==> src/rtl/spi_slave_frontend.sv <==
// SPI mode-0 target front end: synchronises sclk/ncs/di into clk, deserialises MOSI
// bytes into a strobed stream and serialises response bytes onto an idle-high MISO.
module spi_slave_frontend #(
    parameter int unsigned SYNC_STAGES = 2,
    parameter logic [7:0]  IDLE_BYTE   = 8'hFF
) (
    input  logic       i_clk,
    input  logic       i_reset,
    input  logic       i_sclk,
    input  logic       i_ncs,
    input  logic       i_di,
    output logic       o_do,
    output logic [7:0] o_rx_data,
    output logic       o_rx_valid,
    output logic       o_rx_first,
    input  logic [7:0] i_tx_data,
    input  logic       i_tx_valid,
    output logic       o_tx_ack,
    output logic       o_frame_start,
    output logic       o_frame_end,
    output logic       o_frame_abort,
    output logic       o_selected
);

    localparam int unsigned FLUSH_W   = $clog2(SYNC_STAGES + 2);
    localparam int unsigned FLUSH_MAX = SYNC_STAGES + 1;

    typedef enum logic {S_IDLE, S_ACTIVE} state_t;

    logic [SYNC_STAGES-1:0] r_sclk_sync;
    logic [SYNC_STAGES-1:0] r_ncs_sync;
    logic [SYNC_STAGES-1:0] r_di_sync;
    logic                   r_sclk_d;
    logic                   r_ncs_d;
    logic [FLUSH_W-1:0]     r_flush_cnt;
    logic                   r_armed;

    logic w_sclk_s;
    logic w_ncs_s;
    logic w_di_s;
    logic w_sclk_rise;
    logic w_sclk_fall;
    logic w_ncs_rise;
    logic w_ncs_fall;

    state_t     r_state;
    logic [2:0] r_bit_cnt;
    logic [7:0] r_rx_shift;
    logic [7:0] r_tx_shift;
    logic       r_first;
    logic       r_end_pend;
    logic       r_do;
    logic [7:0] r_rx_data;
    logic       r_rx_valid;
    logic       r_rx_first;
    logic       r_tx_ack;
    logic       r_frame_start;
    logic       r_frame_end;
    logic       r_frame_abort;
    logic       r_selected;

    assign w_sclk_s    = r_sclk_sync[SYNC_STAGES-1];
    assign w_ncs_s     = r_ncs_sync[SYNC_STAGES-1];
    assign w_di_s      = r_di_sync[SYNC_STAGES-1];
    assign w_sclk_rise = w_sclk_s & ~r_sclk_d;
    assign w_sclk_fall = ~w_sclk_s & r_sclk_d;
    assign w_ncs_rise  = w_ncs_s & ~r_ncs_d;
    assign w_ncs_fall  = ~w_ncs_s & r_ncs_d;

    // Synchronisers; arming waits for a genuinely high ncs so a frame is never joined mid-way
    always_ff @(posedge i_clk or posedge i_reset) begin
        if (i_reset) begin
            r_sclk_sync <= '0;
            r_ncs_sync  <= '1;
            r_di_sync   <= '0;
            r_sclk_d    <= 1'b0;
            r_ncs_d     <= 1'b1;
            r_flush_cnt <= '0;
            r_armed     <= 1'b0;
        end else begin
            r_sclk_sync <= {r_sclk_sync[SYNC_STAGES-2:0], i_sclk};
            r_ncs_sync  <= {r_ncs_sync[SYNC_STAGES-2:0], i_ncs};
            r_di_sync   <= {r_di_sync[SYNC_STAGES-2:0], i_di};
            r_sclk_d    <= w_sclk_s;
            r_ncs_d     <= w_ncs_s;
            if (r_flush_cnt != FLUSH_W'(FLUSH_MAX)) begin
                r_flush_cnt <= r_flush_cnt + FLUSH_W'(1);
            end else if (w_ncs_s) begin
                r_armed <= 1'b1;
            end
        end
    end

    // Frame FSM, shift registers and registered outputs
    always_ff @(posedge i_clk or posedge i_reset) begin
        if (i_reset) begin
            r_state       <= S_IDLE;
            r_bit_cnt     <= 3'd0;
            r_rx_shift    <= 8'h00;
            r_tx_shift    <= IDLE_BYTE;
            r_first       <= 1'b0;
            r_end_pend    <= 1'b0;
            r_do          <= 1'b1;
            r_rx_data     <= 8'h00;
            r_rx_valid    <= 1'b0;
            r_rx_first    <= 1'b0;
            r_tx_ack      <= 1'b0;
            r_frame_start <= 1'b0;
            r_frame_end   <= 1'b0;
            r_frame_abort <= 1'b0;
            r_selected    <= 1'b0;
        end else begin
            r_rx_valid    <= 1'b0;
            r_tx_ack      <= 1'b0;
            r_frame_start <= 1'b0;
            r_frame_end   <= 1'b0;
            r_frame_abort <= 1'b0;
            r_selected    <= ~w_ncs_s;
            r_do          <= (r_selected && r_state == S_ACTIVE) ? r_tx_shift[7] : 1'b1;
            case (r_state)
                S_IDLE: begin
                    if (r_armed && w_ncs_fall) begin
                        r_state       <= S_ACTIVE;
                        r_frame_start <= 1'b1;
                        r_bit_cnt     <= 3'd0;
                        r_first       <= 1'b1;
                        r_end_pend    <= 1'b0;
                        if (i_tx_valid) begin
                            r_tx_shift <= i_tx_data;
                            r_tx_ack   <= 1'b1;
                        end else begin
                            r_tx_shift <= IDLE_BYTE;
                        end
                    end
                end
                S_ACTIVE: begin
                    if (w_sclk_rise) begin
                        r_rx_shift <= {r_rx_shift[6:0], w_di_s};
                        r_bit_cnt  <= r_bit_cnt + 3'd1;
                        if (r_bit_cnt == 3'd7) begin
                            r_rx_data  <= {r_rx_shift[6:0], w_di_s};
                            r_rx_valid <= 1'b1;
                            r_rx_first <= r_first;
                            r_first    <= 1'b0;
                            if (i_tx_valid) begin
                                r_tx_shift <= i_tx_data;
                                r_tx_ack   <= 1'b1;
                            end else begin
                                r_tx_shift <= IDLE_BYTE;
                            end
                        end
                        // A coincident ncs rise is finished one clk after the byte
                        if (w_ncs_rise) begin
                            r_end_pend <= 1'b1;
                        end
                    end else if (w_ncs_rise || r_end_pend) begin
                        r_state       <= S_IDLE;
                        r_frame_end   <= 1'b1;
                        r_frame_abort <= (r_bit_cnt != 3'd0);
                        r_end_pend    <= 1'b0;
                    end else if (w_sclk_fall && r_bit_cnt != 3'd0) begin
                        r_tx_shift <= {r_tx_shift[6:0], 1'b1};
                    end
                end
                default: r_state <= S_IDLE;
            endcase
        end
    end

    assign o_do          = r_do;
    assign o_rx_data     = r_rx_data;
    assign o_rx_valid    = r_rx_valid;
    assign o_rx_first    = r_rx_first;
    assign o_tx_ack      = r_tx_ack;
    assign o_frame_start = r_frame_start;
    assign o_frame_end   = r_frame_end;
    assign o_frame_abort = r_frame_abort;
    assign o_selected    = r_selected;

endmodule

==> config.mk <==
export PLATFORM = ihp-sg13g2
export DESIGN_NAME = spi_slave_frontend
export DESIGN_NICKNAME = d
export VERILOG_FILES = /design/src/rtl/spi_slave_frontend.sv
export SDC_FILE = /design/constraint.sdc
export NUM_CORES = 1
export LEC_CHECK = 0
export BUFFER_PORTS_ARGS = -buffer_cell sg13g2_buf_4
export CAP_MARGIN = 20
export CORE_MARGIN = 22
export CORE_UTILIZATION = 48
export DETAILED_ROUTE_END_ITERATION = 12
export GPL_ROUTABILITY_DRIVEN = 0
export GPL_TIMING_DRIVEN = 1
export PLACE_DENSITY_LB_ADDON = 0.12
export SLEW_MARGIN = 20
export SYNTH_ARGS = -nofsm -noshare
export SYNTH_HDL_FRONTEND = slang
export SYNTH_SLANG_ARGS = --single-unit
==> constraint.sdc <==
create_clock -name i_clk -period 2.1 [get_ports i_clk]
set_clock_uncertainty 0.15 [all_clocks]
set_input_delay 0.21 -clock i_clk [delete_from_list [all_inputs] [get_ports i_clk]]
set_output_delay 0.21 -clock i_clk [all_outputs]
set_load 0.05 [all_outputs]
==> ihp-sg13g2_excerpts/config.mk <==
# Excerpt of ihp-sg13g2/config.mk
# The design's config.mk overrides what is set with ?=.
export DONT_USE_CELLS += \
sg13g2_lgcp_1 \
sg13g2_sighold \
sg13g2_slgcp_1 \
sg13g2_dfrbp_2
export IO_PLACER_V ?= Metal2
export IO_PLACER_H ?= Metal3
export CORE_MARGIN ?= 17.5
export PLACE_DENSITY ?= 0.65
export MIN_ROUTING_LAYER    ?= Metal2
export MAX_ROUTING_LAYER    ?= Metal5
==> ihp-sg13g2_excerpts/tech.lef <==
# Excerpt of ihp-sg13g2/lef/sg13g2_tech.lef
LAYER Metal1
  TYPE ROUTING ;
  DIRECTION HORIZONTAL ;
  PITCH 0.42 ;
  WIDTH 0.16 ;
END Metal1
LAYER Metal2
  TYPE ROUTING ;
  DIRECTION VERTICAL ;
  PITCH 0.48 ;
  WIDTH 0.20 ;
END Metal2
LAYER Metal3
  TYPE ROUTING ;
  DIRECTION HORIZONTAL ;
  PITCH 0.42 ;
  WIDTH 0.20 ;
END Metal3
LAYER Metal4
  TYPE ROUTING ;
  DIRECTION VERTICAL ;
  PITCH 0.48 ;
  WIDTH 0.20 ;
END Metal4
LAYER Metal5
  TYPE ROUTING ;
  DIRECTION HORIZONTAL ;
  PITCH 0.42 ;
  WIDTH 0.20 ;
END Metal5
# Excerpt of ihp-sg13g2/lef/sg13g2_stdcell.lef
SITE CoreSite
  CLASS CORE ;
  SIZE 0.48 BY 3.78 ;
END CoreSite
==> ihp-sg13g2_excerpts/setRC.tcl <==
# Excerpt of ihp-sg13g2/setRC.tcl
# Resistance in kohm and capacitance in pF, per um of wire. Final timing uses extracted values instead.
set_layer_rc -layer Metal2 -resistance 2.53519E-03 -capacitance 1.69121E-04
set_layer_rc -layer Metal3 -resistance 1.54329E-03 -capacitance 1.82832E-04
set_layer_rc -layer Metal4 -resistance 6.31424E-04 -capacitance 1.66454E-04
set_layer_rc -layer Metal5 -resistance 6.84051E-04 -capacitance 8.57431E-05
set_wire_rc -signal -resistance 2.07259E-03 -capacitance 1.73072E-04
set_wire_rc -clock -resistance 2.48603E-03 -capacitance 1.44812E-04
==> ihp-sg13g2_excerpts/cells.lib <==
/* Parts of the Liberty data used for synthesis and timing (excerpt, values as in the source). It
   holds, for a selection of cell families, the type with the most total area after synthesis of run
   1. It also covers part of the worst setup path after layout of run 1. Delay tables are given for
   some arcs of that path, cut to the rows and columns near its slews and loads. Of an arc's
   conditions, only those that set its delay on the path are kept. The other tables are samples, cut
   to their first index points. Other cells, attributes and tables are omitted. */
/* ihp-sg13g2/lib/sg13g2_stdcell_typ_1p20V_25C.lib */
library (sg13g2_stdcell_typ_1p20V_25C) {
  delay_model : table_lookup;
  capacitive_load_unit (1,pf);
  leakage_power_unit : "1pW";
  time_unit : "1ns";
  voltage_unit : "1V";
  input_threshold_pct_fall : 50;
  input_threshold_pct_rise : 50;
  nom_temperature : 25;
  nom_voltage : 1.2;
  output_threshold_pct_fall : 50;
  output_threshold_pct_rise : 50;
  slew_lower_threshold_pct_fall : 20;
  slew_lower_threshold_pct_rise : 20;
  slew_upper_threshold_pct_fall : 80;
  slew_upper_threshold_pct_rise : 80;
  operating_conditions (sg13g2_stdcell_typ_1p20V_25C) {
    process : 1;
    temperature : 25;
    voltage : 1.2;
  }
  power_lut_template (POWER_7x7ds1) {
    variable_1 : input_transition_time;
    variable_2 : total_output_net_capacitance;
  }
  lu_table_template (TIMING_DELAY_7x7ds1) {
    variable_1 : input_net_transition;
    variable_2 : total_output_net_capacitance;
  }
  power_lut_template (passive_POWER_7x1ds1) {
    variable_1 : input_transition_time;
  }
  cell (sg13g2_and2_1) {
    area : 9.072;
    pin (X) {
      direction : "output";
      function : "(A*B)";
      timing () {
        related_pin : "B";
        timing_sense : positive_unate;
        timing_type : combinational;
        cell_fall (TIMING_DELAY_7x7ds1) {
          index_1 ("0.0966, 0.174");
          index_2 ("0.001, 0.0234, 0.039");
          values ( \
            "0.0973659, 0.155017, 0.190214", \
            "0.120862, 0.179861, 0.215178" \
          );
        }
      }
    }
    pin (A) {
      direction : "input";
      capacitance : 0.00254256;
    }
    pin (B) {
      direction : "input";
      capacitance : 0.00253612;
    }
  }
  cell (sg13g2_buf_4) {
    area : 14.5152;
    cell_leakage_power : 337.354;
    pin (X) {
      direction : "output";
      function : "A";
    }
    pin (A) {
      direction : "input";
      capacitance : 0.00370215;
    }
  }
  cell (sg13g2_dfrbpq_1) {
    area : 48.9888;
    cell_leakage_power : 510.516;
    pin (Q) {
      direction : "output";
      function : "IQ";
      timing () {
        related_pin : "CLK";
        timing_sense : non_unate;
        timing_type : rising_edge;
        cell_rise (TIMING_DELAY_7x7ds1) {
          index_1 ("0.0186, 0.0966, 0.174");
          index_2 ("0.001, 0.0234, 0.039");
          values ( \
            "0.156312, 0.221556, 0.264872", \
            "0.193883, 0.259702, 0.303134", \
            "0.219552, 0.28525, 0.328671" \
          );
        }
      }
    }
    pin (CLK) {
      direction : "input";
      capacitance : 0.00276968;
      internal_power () {
        rise_power (passive_POWER_7x1ds1) {
          index_1 ("0.0186, 0.0966");
          values ( \
            "0.0110468, 0.0106605" \
          );
        }
      }
    }
    pin (D) {
      direction : "input";
      capacitance : 0.00141962;
    }
    pin (RESET_B) {
      direction : "input";
      capacitance : 0.00508666;
    }
    ff (IQ,IQN) {
      clear : "RESET_B'";
      clocked_on : "CLK";
      next_state : "D";
    }
  }
  cell (sg13g2_mux2_1) {
    area : 18.144;
    cell_leakage_power : 246.339;
    pin (X) {
      direction : "output";
      function : "(!S*A0)+(S*A1)";
      timing () {
        related_pin : "S";
        timing_sense : negative_unate;
        timing_type : combinational;
        when : "(A0 * !A1)";
        cell_rise (TIMING_DELAY_7x7ds1) {
          index_1 ("0.3294, 0.6408");
          index_2 ("0.001, 0.0234, 0.039");
          values ( \
            "0.198968, 0.268352, 0.312032", \
            "0.239616, 0.309238, 0.352924" \
          );
        }
      }
      internal_power () {
        related_pin : "S";
        rise_power (POWER_7x7ds1) {
          index_1 ("0.0186, 0.0966");
          index_2 ("0.001, 0.0234");
          values ( \
            "0.00907677, 0.00945737", \
            "0.00898543, 0.00934673" \
          );
        }
      }
    }
    pin (A0) {
      direction : "input";
      capacitance : 0.00278055;
    }
    pin (A1) {
      direction : "input";
      capacitance : 0.00288461;
    }
    pin (S) {
      direction : "input";
      capacitance : 0.00505031;
    }
  }
  cell (sg13g2_nand2b_1) {
    area : 9.072;
    cell_leakage_power : 128.618;
    pin (Y) {
      direction : "output";
      function : "!(!A_N*B)";
    }
    pin (A_N) {
      direction : "input";
      capacitance : 0.00224218;
    }
    pin (B) {
      direction : "input";
      capacitance : 0.00302537;
    }
  }
  cell (sg13g2_nand3b_1) {
    area : 12.7008;
    pin (Y) {
      direction : "output";
      function : "!(!A_N*B*C)";
      timing () {
        related_pin : "B";
        timing_sense : negative_unate;
        timing_type : combinational;
        cell_fall (TIMING_DELAY_7x7ds1) {
          index_1 ("0.0186, 0.0966");
          index_2 ("0.001, 0.0234, 0.039");
          values ( \
            "0.0562315, 0.19242, 0.285745", \
            "0.0810279, 0.225939, 0.319727" \
          );
        }
      }
      timing () {
        related_pin : "C";
        timing_sense : negative_unate;
        timing_type : combinational;
        cell_fall (TIMING_DELAY_7x7ds1) {
          index_1 ("0.0186, 0.0966");
          index_2 ("0.039, 0.0648");
          values ( \
            "0.289526, 0.443685", \
            "0.320666, 0.475036" \
          );
        }
      }
    }
    pin (A_N) {
      direction : "input";
      capacitance : 0.00222256;
    }
    pin (B) {
      direction : "input";
      capacitance : 0.00297309;
    }
    pin (C) {
      direction : "input";
      capacitance : 0.00298984;
    }
  }
  cell (sg13g2_nor2_2) {
    area : 10.8864;
    pin (Y) {
      direction : "output";
      function : "!(A+B)";
      timing () {
        related_pin : "A";
        timing_sense : negative_unate;
        timing_type : combinational;
        cell_rise (TIMING_DELAY_7x7ds1) {
          index_1 ("0.0186, 0.0966, 0.174");
          index_2 ("0.001, 0.0234");
          values ( \
            "0.0393946, 0.106203", \
            "0.0627281, 0.136898", \
            "0.0745904, 0.16073" \
          );
        }
      }
    }
    pin (A) {
      direction : "input";
      capacitance : 0.00580332;
    }
    pin (B) {
      direction : "input";
      capacitance : 0.00560432;
    }
  }
  cell (sg13g2_o21ai_1) {
    area : 9.072;
    cell_leakage_power : 126.64;
    pin (Y) {
      direction : "output";
      function : "!((A1+A2)*B1)";
    }
    pin (A1) {
      direction : "input";
      capacitance : 0.00337155;
    }
    pin (A2) {
      direction : "input";
      capacitance : 0.0033406;
    }
    pin (B1) {
      direction : "input";
      capacitance : 0.00320963;
    }
  }
}
Cells and area after synthesis of run 1, for the excerpt's cell types
instances and area
  cell              number  total area (um2)
  dfrbpq_1          48      2351.5
  mux2_1            23      417.3
  nand2b_1          13      117.9
  o21ai_1           13      117.9
  buf_4             3       43.5
  nand3b_1          3       38.1
  nor2_2            3       32.7
  and2_1            3       27.2
  other types (15)  36      323.0
  all cells         145     3469.1

Worst setup path after layout of run 1, arc by arc
With extracted wires. A load is pins plus wire; the timer also models wire resistance, so a delay can differ from the table's value at that load.

start of the path
  path type = register to register
  clock arrival at the launching flip-flop = 0.2203 ns

arcs
  cell      pins    edges       wire delay to the input (ns)  input slew (ns)  fanout  load capacitance (pF)  arc delay (ns)  output arrival (ns)
  dfrbpq_1  CLK->Q  rise->rise  0.0000                        0.0407           5       0.0144                 0.2059          0.4262
  nand3b_1  B->Y    rise->fall  0.0001                        0.0668           2       0.0122                 0.1421          0.5684
  and2_1    B->X    fall->fall  0.0001                        0.1249           3       0.0161                 0.1451          0.7137
  nor2_2    A->Y    fall->rise  0.0001                        0.0605           2       0.0074                 0.0723          0.7861
  nand3b_1  C->Y    rise->fall  0.0001                        0.0662           8       0.0539                 0.3968          1.1830
  mux2_1    S->X    fall->rise  0.0011                        0.4562           1       0.0050                 0.2280          1.4121

end of the path
  arrival time = 1.4121 ns
  required time = 2.0594 ns
  path slack = 0.6472 ns

==> results of run 1 <==
[flip-flops by register name (all words and copies together), names as in the netlist, 2 cells and up]
register	cells
o_rx_data	8
r_bit_cnt	3
r_di_sync	2
r_flush_cnt	2
r_ncs_sync	2
r_rx_shift	7
r_sclk_sync	2
r_tx_shift	8
[cell families (layout without fill, tap and decap cells)]
group	after synthesis	in the layout	synth area share (%)
AO/OA/AOI/OAI	16	16	4.550
XOR/XNOR	1	1	0.4184
buffers and inverters	13	60	3.452
flip-flops	48	48	67.78
multiplexers	23	23	12.03
AND/OR/NAND/NOR	44	44	11.77
[layer usage]
| layer | vias up | GRT usage (%) | wire length, um |
|---|---|---|---|
| Metal2 | 508 | 11.98 | 2844 |
| Metal1 | 620 | - | - |
| Metal3 | 6 | 6.725 | 2213 |
| Metal4 | 0 | 0 | 8 |
| Metal5 | - | 0 | 0 |
[power breakdown]
part | switching [uW] | internal, uW | total (uW)
logic | 158 | 172 | 330
registers | 80.2 | 1480 | 1560
clock network | 184 | 157 | 341
total | 422 | 1810 | 2240
[cell type report]
| type | count | area [sq um] | share of cell area, % |
|---|---|---|---|
| clock buffer | 9 | 130.6 | 3.199 |
| inverter | 7 | 38.10 | 0.9329 |
| multi-input combinational | 84 | 997.9 | 24.43 |
| sequential | 48 | 2351 | 57.57 |
| timing repair buffer | 44 | 566.1 | 13.86 |
[per-stage QoR]
step	cells	total power, uW
6_report	192	2235
5_1_grt	192	2320
4_1_cts	192	2251
3_5_place_dp	179	1906
3_3_place_gp	179	1885
2_1_floorplan	145	1815
[path summary, 6_finish.rpt]
kind                           startpoint        endpoint  slack (ns)  cells past startpoint
setup / recovery            r_ncs_sync[1]   r_tx_shift[1]        0.65                      5
hold / removal             r_sclk_sync[0]  r_sclk_sync[1]        0.05                      0
setup reg to reg            r_ncs_sync[1]   r_tx_shift[1]        0.65                      5
hold reg to reg            r_sclk_sync[0]  r_sclk_sync[1]        0.05                      0
max in group asynchronous         i_reset   r_rx_shift[0]        1.21                      4
min in group asynchronous         i_reset    r_di_sync[0]        0.08                      2
[synth_stat cells (all sizes together)]
master,number,share of area [%]
nand2,8,1.7
nor3,2,0.52
nand3,1,0.26
dfrbpq,48,68
and2,3,0.78
nand3b,3,1.1
or2,2,0.52
nor2b,1,0.26
nor4,1,0.31
a21o,2,0.73
o21ai,13,3.4
xnor2,1,0.42
nor2,7,1.8
a221oi,1,0.42
nand2b,14,3.8
mux2,23,12
inv,7,1.1
and3,2,0.73
buf,6,2.4
[what timing repair did]
action	in CTS	in global routing
hold buffers	4	0
endpoints found under the hold margin	4	0
endpoints found under the setup margin	0	0
[critical path: cells and delay by family, from the launching register on]
| kind | cells | cell delay (ns) |
|---|---|---|
| flops | 1 | 0.21 |
| mux | 1 | 0.23 |
| simple gates | 4 | 0.76 |
==> results.sh, run 1 <==
export IMPL_status="finished, final reports clean"
export IMPL_synth_distinct_cells=23
export IMPL_drv_fanout=0
export IMPL_taps=0
export IMPL_min_period_ns=1.453
export IMPL_post_drt_wl_per_cell_um=26.39
export IMPL_crit_type="reg2reg"
export IMPL_setup_violations=0
export IMPL_dp_slack_ns=0.6521
export IMPL_post_cts_setup_buffer_count=0
export IMPL_clk_pin_slew_ns=0.05
export IMPL_layout_commonest_cell="dfrbpq_1"
export IMPL_setup_tns_ns=0
export IMPL_crit_path_max_incr_delay_ns=0.40
export IMPL_worstPathArrival_ns=1.41
export IMPL_final_util_pct=58.14
export IMPL_end_kind="register"
export IMPL_mostFrequentLayoutCells="48 x dfrbpq_1, 38 x buf_4, 23 x mux2_1"
export IMPL_synth_seq_area_share_pct=67.78
export IMPL_cts_max_level=3
export IMPL_synth_area_sq_um=3469
export IMPL_finalHoldViolCount=0
export IMPL_power_density_nw_per_um2=547.3
export IMPL_vias=1134
export IMPL_crit_path_start_kind="register"
export IMPL_clk_insertion_delay_late_ns=0.23
export IMPL_ys_seq_elements=48
export IMPL_dieWidth_um=129.0
export IMPL_start_util_pct=49.38
export IMPL_cts_buffers=9
export IMPL_ys_warn_count=1
export IMPL_cts_repair_resized=0
export IMPL_worst_path_most_repeated_cell="nand3b_1"
export IMPL_p_leak_uw=0.2087
export IMPL_min_path_type="reg2reg"
export IMPL_clock_root_buffer="buf_4"
export IMPL_rsz0062_at_grt="false"
export IMPL_dpl_instance_area_sq_um=3888
export IMPL_ant_nets=0
export IMPL_worst_slew_pin_slew_ns=0.4562
export IMPL_antenna_found_initial=0
export IMPL_viasPerCell=5.906
export IMPL_first_pass_iters=3
export IMPL_dp_hpwl_mm=3.833
export IMPL_clockBufferDepth=2
export IMPL_grtUsageTotal_pct=4.507
export IMPL_cap_violations=0
export IMPL_fin_crit_sh_pct=69.18
export IMPL_drc=0
export IMPL_grt_max_degree=9
export IMPL_crit_required_ns=2.06
export IMPL_final_area_sq_um=4084
export IMPL_setup_ws_ns=0.6472
export IMPL_synth_avg_cell_area_sq_um=23.93
export IMPL_drv_slew=0
export IMPL_nets=208
export IMPL_totalWireLength_mm=5.067
export IMPL_fp_row_count=22
export IMPL_nFillCells=373
export IMPL_die_height_um=129.0
export IMPL_fmax_mhz=688.3
export IMPL_syn_nets=159
export IMPL_core_sq_um=7025
export IMPL_die_area_sq_um=16640
export IMPL_diodes=0
export IMPL_ioPinCount=30
export IMPL_relSlewSlack_pct=81.80
export IMPL_areaGrowthSynthToFinish_pct=17.73
export IMPL_overflow=0
export IMPL_worstPathMaxFanout=8
export IMPL_cp_slowest_cell="nand3b_1"
export IMPL_synth_cells=145
export IMPL_cts_sinks=48
export IMPL_irDropWorstVdd_v=0.003109
export IMPL_hold_worst_slack_ns=0.04544
export IMPL_grt_pass1_vias=1232
export IMPL_drive_gt1_share_pct=21.88
export IMPL_grt_pass1_wl_mm=7.869
export IMPL_drtIter0Drc=38
export IMPL_io_buffer_count=29
export IMPL_path_cells="nand3b_1 > and2_1 > nor2_2 > nand3b_1 > mux2_1"
export IMPL_cts_tree="done"
No activity file was read; power rests on OpenSTA's default activity.
==> inputs of run 2 (changes only) <==
clock period = 1.5 ns   (was 2.1 ns; I/O delays follow)
==> results.sh, run 2 (synthesis gave the netlist of run 1 again) <==
export IMPL_start_util_pct=49.38
export IMPL_ioPinCount=30
export IMPL_irDropWorstVdd_v=0.003659
export IMPL_diodes=0
export IMPL_fmax_mhz=810.1
export IMPL_fp_row_count=22
export IMPL_io_buffer_count=29
export IMPL_nets=212
export IMPL_crit_path_max_incr_delay_ns=0.21
export IMPL_dieWidth_um=129.0
export IMPL_crit_required_ns=1.46
export IMPL_internal_power_uw=2544
export IMPL_clk_pin_slew_ns=0.04
export IMPL_crit_type="reg2reg"
export IMPL_switching_share_pct=18.67
export IMPL_finalHoldViolCount=0
export IMPL_drv_slew=0
export IMPL_cap_violations=0
export IMPL_grtUsageTotal_pct=4.520
export IMPL_relSlewSlack_pct=91.31
export IMPL_cts_sinks=48
export IMPL_totalWireLength_mm=4.994
export IMPL_core_sq_um=7025
export IMPL_combPwrFrac_pct=14.8
export IMPL_setup_ws_ns=0.2656
export IMPL_nFillCells=348
export IMPL_worst_path_buf_inv=1
export IMPL_cts_max_level=3
export IMPL_path_cells="nand2b_1 > a221oi_1 > nor2_2 > nand3b_1 > buf_2 > mux2_1"
export IMPL_ant_nets=0
export IMPL_fin_crit_sh_pct=82.30
export IMPL_mostFrequentLayoutCells="48 x dfrbpq_1, 38 x buf_4, 23 x mux2_1"
export IMPL_antenna_found_initial=0
export IMPL_clkPwrFrac_pct=15.2
export IMPL_grt_pass1_wl_mm=7.898
export IMPL_wl_metal2_mm=2.812
export IMPL_drive_gt1_share_pct=24.49
export IMPL_critPathLaunch="r_ncs_sync[1]"
export IMPL_post_cts_setup_buffer_count=0
export IMPL_taps=0
export IMPL_end_kind="register"
export IMPL_power_density_nw_per_um2=758.6
export IMPL_die_area_sq_um=16640
export IMPL_status="finished, final reports clean"
export IMPL_min_period_ns=1.234
export IMPL_seqPwrFrac_pct=70.0
export IMPL_rsz0062_at_grt="false"
export IMPL_viasPerCell=5.745
export IMPL_min_path_type="in2reg"
export IMPL_dp_hpwl_mm=3.816
export IMPL_setup_tns_ns=0
export IMPL_worst_slew_pin_slew_ns=0.2178
export IMPL_cts_buffers=9
export IMPL_vias=1126
export IMPL_hp_start="i_tx_data[0]"
export IMPL_regArea_sq_um=2351
export IMPL_clock_root_buffer="buf_4"
export IMPL_overflow=0
export IMPL_dp_slack_ns=0.2905
export IMPL_worstPathArrival_ns=1.20
export IMPL_first_pass_iters=3
export IMPL_worstPathMaxFanout=8
export IMPL_areaGrowthSynthToFinish_pct=18.88
export IMPL_drv_fanout=0
export IMPL_drc=0
export IMPL_cp_top_family="simple AND/OR/NAND/NOR gates"
export IMPL_cp_slowest_cell="a221oi_1"
export IMPL_p_sw_uw=584.0
export IMPL_setup_violations=0
export IMPL_cts_tree="done"
export IMPL_p_leak_uw=0.2103
export IMPL_layout_commonest_cell="dfrbpq_1"
export IMPL_die_height_um=129.0
export IMPL_metal4_length_um=32
export IMPL_post_drt_wl_per_cell_um=25.48
export IMPL_drtIter0Drc=17
export IMPL_reg2reg_from="r_ncs_sync[1]"
export IMPL_crit_path_start_kind="register"
export IMPL_clk_insertion_delay_late_ns=0.23
export IMPL_multi_input_area_sq_um=997.9
export IMPL_metal3_length_mm=2.148
export IMPL_grt_pass1_vias=1253
export IMPL_grt_max_degree=9
export IMPL_final_util_pct=58.70
export IMPL_clockBufferDepth=2
==> run 2: changes by cell type in the layout (fill, tap and decap cells not counted), sizes merged <==
cell,previous run,this run
buf,49,53
==> run 2: final cells by class <==
class | count | share of cell area (%)
flip-flops and latches | 48 | 57.02
multi-input cells | 84 | 24.20
repair buffers | 48 | 14.69
clock buffers | 9 | 3.168
inverters | 7 | 0.9239
==> run 2: per-stage QoR <==
step | total power (uW) | area (sq um) | cells | hold WS (ns)
floorplan | 2542 | 3469 | 145 | 0.03223
global placement | 2645 | 3928 | 183 | 0.03818
detailed placement | 2675 | 3928 | 183 | 0.03570
CTS | 3155 | 4124 | 196 | 0.02364
global route | 3245 | 4124 | 196 | 0.03265
finish | 3128 | 4124 | 196 | 0.03511
==> run 2: worst reg2reg max path, delay by kind of cell, from the launching register on <==
kind	cells	stage delay [ns]
flip-flops	1	0.20
AND/OR/NAND/NOR	3	0.23
AO/OA/AOI/OAI	1	0.21
buffers and inverters	1	0.14
multiplexers	1	0.19
==> run 2: worst paths after layout <==
kind,end,slack [ns],depth (start not counted)
worst max-delay path,r_tx_shift[2],0.27,6
worst min-delay path,r_tx_shift[0],0.04,4
worst max register to register,r_tx_shift[2],0.27,6
worst min register to register,r_sclk_sync[1],0.05,0
max in group asynchronous,o_rx_data[5],0.73,4
min in group asynchronous,r_di_sync[0],0.09,2
==> run 2: power groups by stage <==
stage	Clock [uW]	Sequential [uW]	Combinational, uW
2_1_floorplan	0	2230	316
3_3_place_gp	0	2200	442
3_5_place_dp	0	2210	460
4_1_cts	494	2190	467
5_1_grt	530	2210	502
6_report	475	2190	463
==> run 2: repair_timing <==
item / CTS / global route
gates resized for setup: 0 / 0
hold buffers: 4 / 0
hold endpoints to repair: 4 / 0
setup endpoints to repair: 0 / 0
==> run 2: layer usage <==
metal	part of all wire (%)	vias up	track usage, %
Metal3	43	2	6.659
Metal4	0.64	0	0
Metal1	-	627	-
Metal2	56	497	12.12
Metal5	0	-	0
==> inputs of run 3 (changes only) <==
clock period = 1 ns   (was 1.5 ns; I/O delays follow)
==> results.sh, run 3 (synthesis gave the netlist of run 1 again) <==
export IMPL_drtIter0Drc=64
export IMPL_dieWidth_um=129.0
export IMPL_areaGrowthSynthToFinish_pct=32.22
export IMPL_nets=242
export IMPL_metal4_length_um=47
export IMPL_fmax_mhz=896.7
export IMPL_p_leak_uw=0.1882
export IMPL_regArea_sq_um=2359
export IMPL_grt_pass1_wl_mm=8.841
export IMPL_grt_pass1_vias=1390
export IMPL_cts_sinks=48
export IMPL_final_util_pct=65.29
export IMPL_internal_power_uw=4037
export IMPL_drv_slew=0
export IMPL_seqPwrFrac_pct=65.7
export IMPL_layout_commonest_cell="dfrbpq_1"
export IMPL_overflow=0
export IMPL_mostFrequentLayoutCells="44 x dfrbpq_1, 40 x buf_4, 34 x buf_1"
export IMPL_core_sq_um=7025
export IMPL_cts_tree="done"
export IMPL_dp_hpwl_mm=3.984
export IMPL_setup_violations=26
export IMPL_critPathLaunch="r_ncs_sync[1]"
export IMPL_ant_nets=0
export IMPL_diodes=0
export IMPL_crit_required_ns=0.97
export IMPL_relSlewSlack_pct=90.66
export IMPL_worstPathArrival_ns=1.09
export IMPL_taps=0
export IMPL_min_period_ns=1.115
export IMPL_nFillCells=341
export IMPL_cts_buffers=9
export IMPL_end_kind="register"
export IMPL_clock_root_buffer="buf_4"
export IMPL_grt_max_degree=9
export IMPL_die_area_sq_um=16640
export IMPL_grtUsageTotal_pct=5.036
export IMPL_p_sw_uw=964.9
export IMPL_rsz0062_at_grt="true"
export IMPL_die_height_um=129.0
export IMPL_first_pass_iters=4
export IMPL_drc=0
export IMPL_clkPwrFrac_pct=16.3
export IMPL_combPwrFrac_pct=18.0
export IMPL_wl_metal2_mm=3.119
export IMPL_irDropWorstVdd_v=0.006115
export IMPL_io_buffer_count=29
export IMPL_fin_crit_sh_pct=111.5
export IMPL_dp_cells=205
export IMPL_multi_input_area_sq_um=1012
export IMPL_clockBufferDepth=2
export IMPL_start_util_pct=49.38
export IMPL_final_area_sq_um=4587
export IMPL_drive_gt1_share_pct=28.45
export IMPL_violations="negative setup slack"
export IMPL_crit_type="reg2reg"
export IMPL_finalHoldViolCount=0
export IMPL_worst_slew_pin_slew_ns=0.2341
export IMPL_drv_fanout=0
export IMPL_cap_violations=0
export IMPL_status="finished with violations"
export IMPL_clk_pin_slew_ns=0.05
export IMPL_min_path_type="in2reg"
export IMPL_ioPinCount=30
export IMPL_fp_row_count=22
export IMPL_totalWireLength_mm=5.458
export IMPL_setup_ws_ns=-0.1152
export IMPL_dp_slack_ns=-0.1237
export IMPL_clk_insertion_delay_late_ns=0.23
export IMPL_worstPathMaxFanout=8
export IMPL_reg2reg_from="r_ncs_sync[1]"
export IMPL_antenna_found_initial=0
export IMPL_dpl_instance_area_sq_um=4182
export IMPL_power_density_nw_per_um2=1090
export IMPL_post_drt_wl_per_cell_um=23.53
export IMPL_vias=1254
export IMPL_switching_share_pct=19.29
export IMPL_crit_path_start_kind="register"
export IMPL_final_cells=232
export IMPL_metal3_length_mm=2.291
export IMPL_viasPerCell=5.405
export IMPL_hp_start="i_tx_data[7]"
export IMPL_cts_max_level=3
==> run 3: changes by cell type in the layout (fill, tap and decap cells not counted), sizes merged <==
cell         before  now
buf              53   87
dlygate4sd3       4    6
==> run 3: cell type report <==
class	instances	share of cell area (%)
flip-flops and latches	48	51.42
multi-input cells	84	22.07
repair buffers	78	21.80
clock buffers	15	3.797
inverters	7	0.9098
==> run 3: worst paths after layout <==
kind	endpoint	slack [ns]	cells after the start
setup / recovery	r_tx_shift[6]	-0.12	6
hold / removal	r_tx_shift[7]	0.04	4
setup reg to reg	r_tx_shift[6]	-0.12	6
hold reg to reg	r_ncs_sync[1]	0.05	0
max in group asynchronous	o_rx_data[5]	0.04	5
min in group asynchronous	r_di_sync[1]	0.34	3
==> run 3: timing repair <==
action	4_1_cts	5_1_grt
gates cloned	0	0
resized for setup	9	9
setup buffers	6	5
pin swaps	1	8
endpoints found under the setup margin	29	32
endpoints found under the hold margin	7	0
hold buffers	6	0
==> run 3: worst max-delay path: stages, from the launching register on <==
cell      delay (ns)
dfrbpq_2        0.19
nand2b_1        0.09
a221oi_1        0.18
nor2_2          0.07
nand3b_1        0.07
buf_8           0.09
mux2_1          0.16
==> run 3: per-stage QoR <==
step                total power [uW]  setup TNS [ns]  hold WS, ns
floorplan                       3820          -1.393     -0.01777
global placement                4110         -0.9366      0.03433
detailed placement              4152          -1.688      0.03775
CTS                             5006          -1.712      0.02687
global route                    5205          -3.362      0.02272
finish                          5002          -2.015      0.03521
==> run 3: metal layers <==
| metal | vias to the layer above | track usage [%] | share of wire (%) |
|---|---|---|---|
| Metal5 | - | 0 | 0 |
| Metal3 | 12 | 7.341 | 42 |
| Metal2 | 545 | 13.61 | 57 |
| Metal4 | 0 | 0 | 0.86 |
| Metal1 | 697 | - | - |
==> run 3: power groups by stage <==
stage | Sequential, uW | Combinational (uW) | Clock (uW)
3_5_place_dp | 3310 | 840 | 0
2_1_floorplan | 3340 | 477 | 0
3_3_place_gp | 3300 | 812 | 0
6_report | 3290 | 900 | 816
5_1_grt | 3320 | 978 | 903
4_1_cts | 3280 | 885 | 838
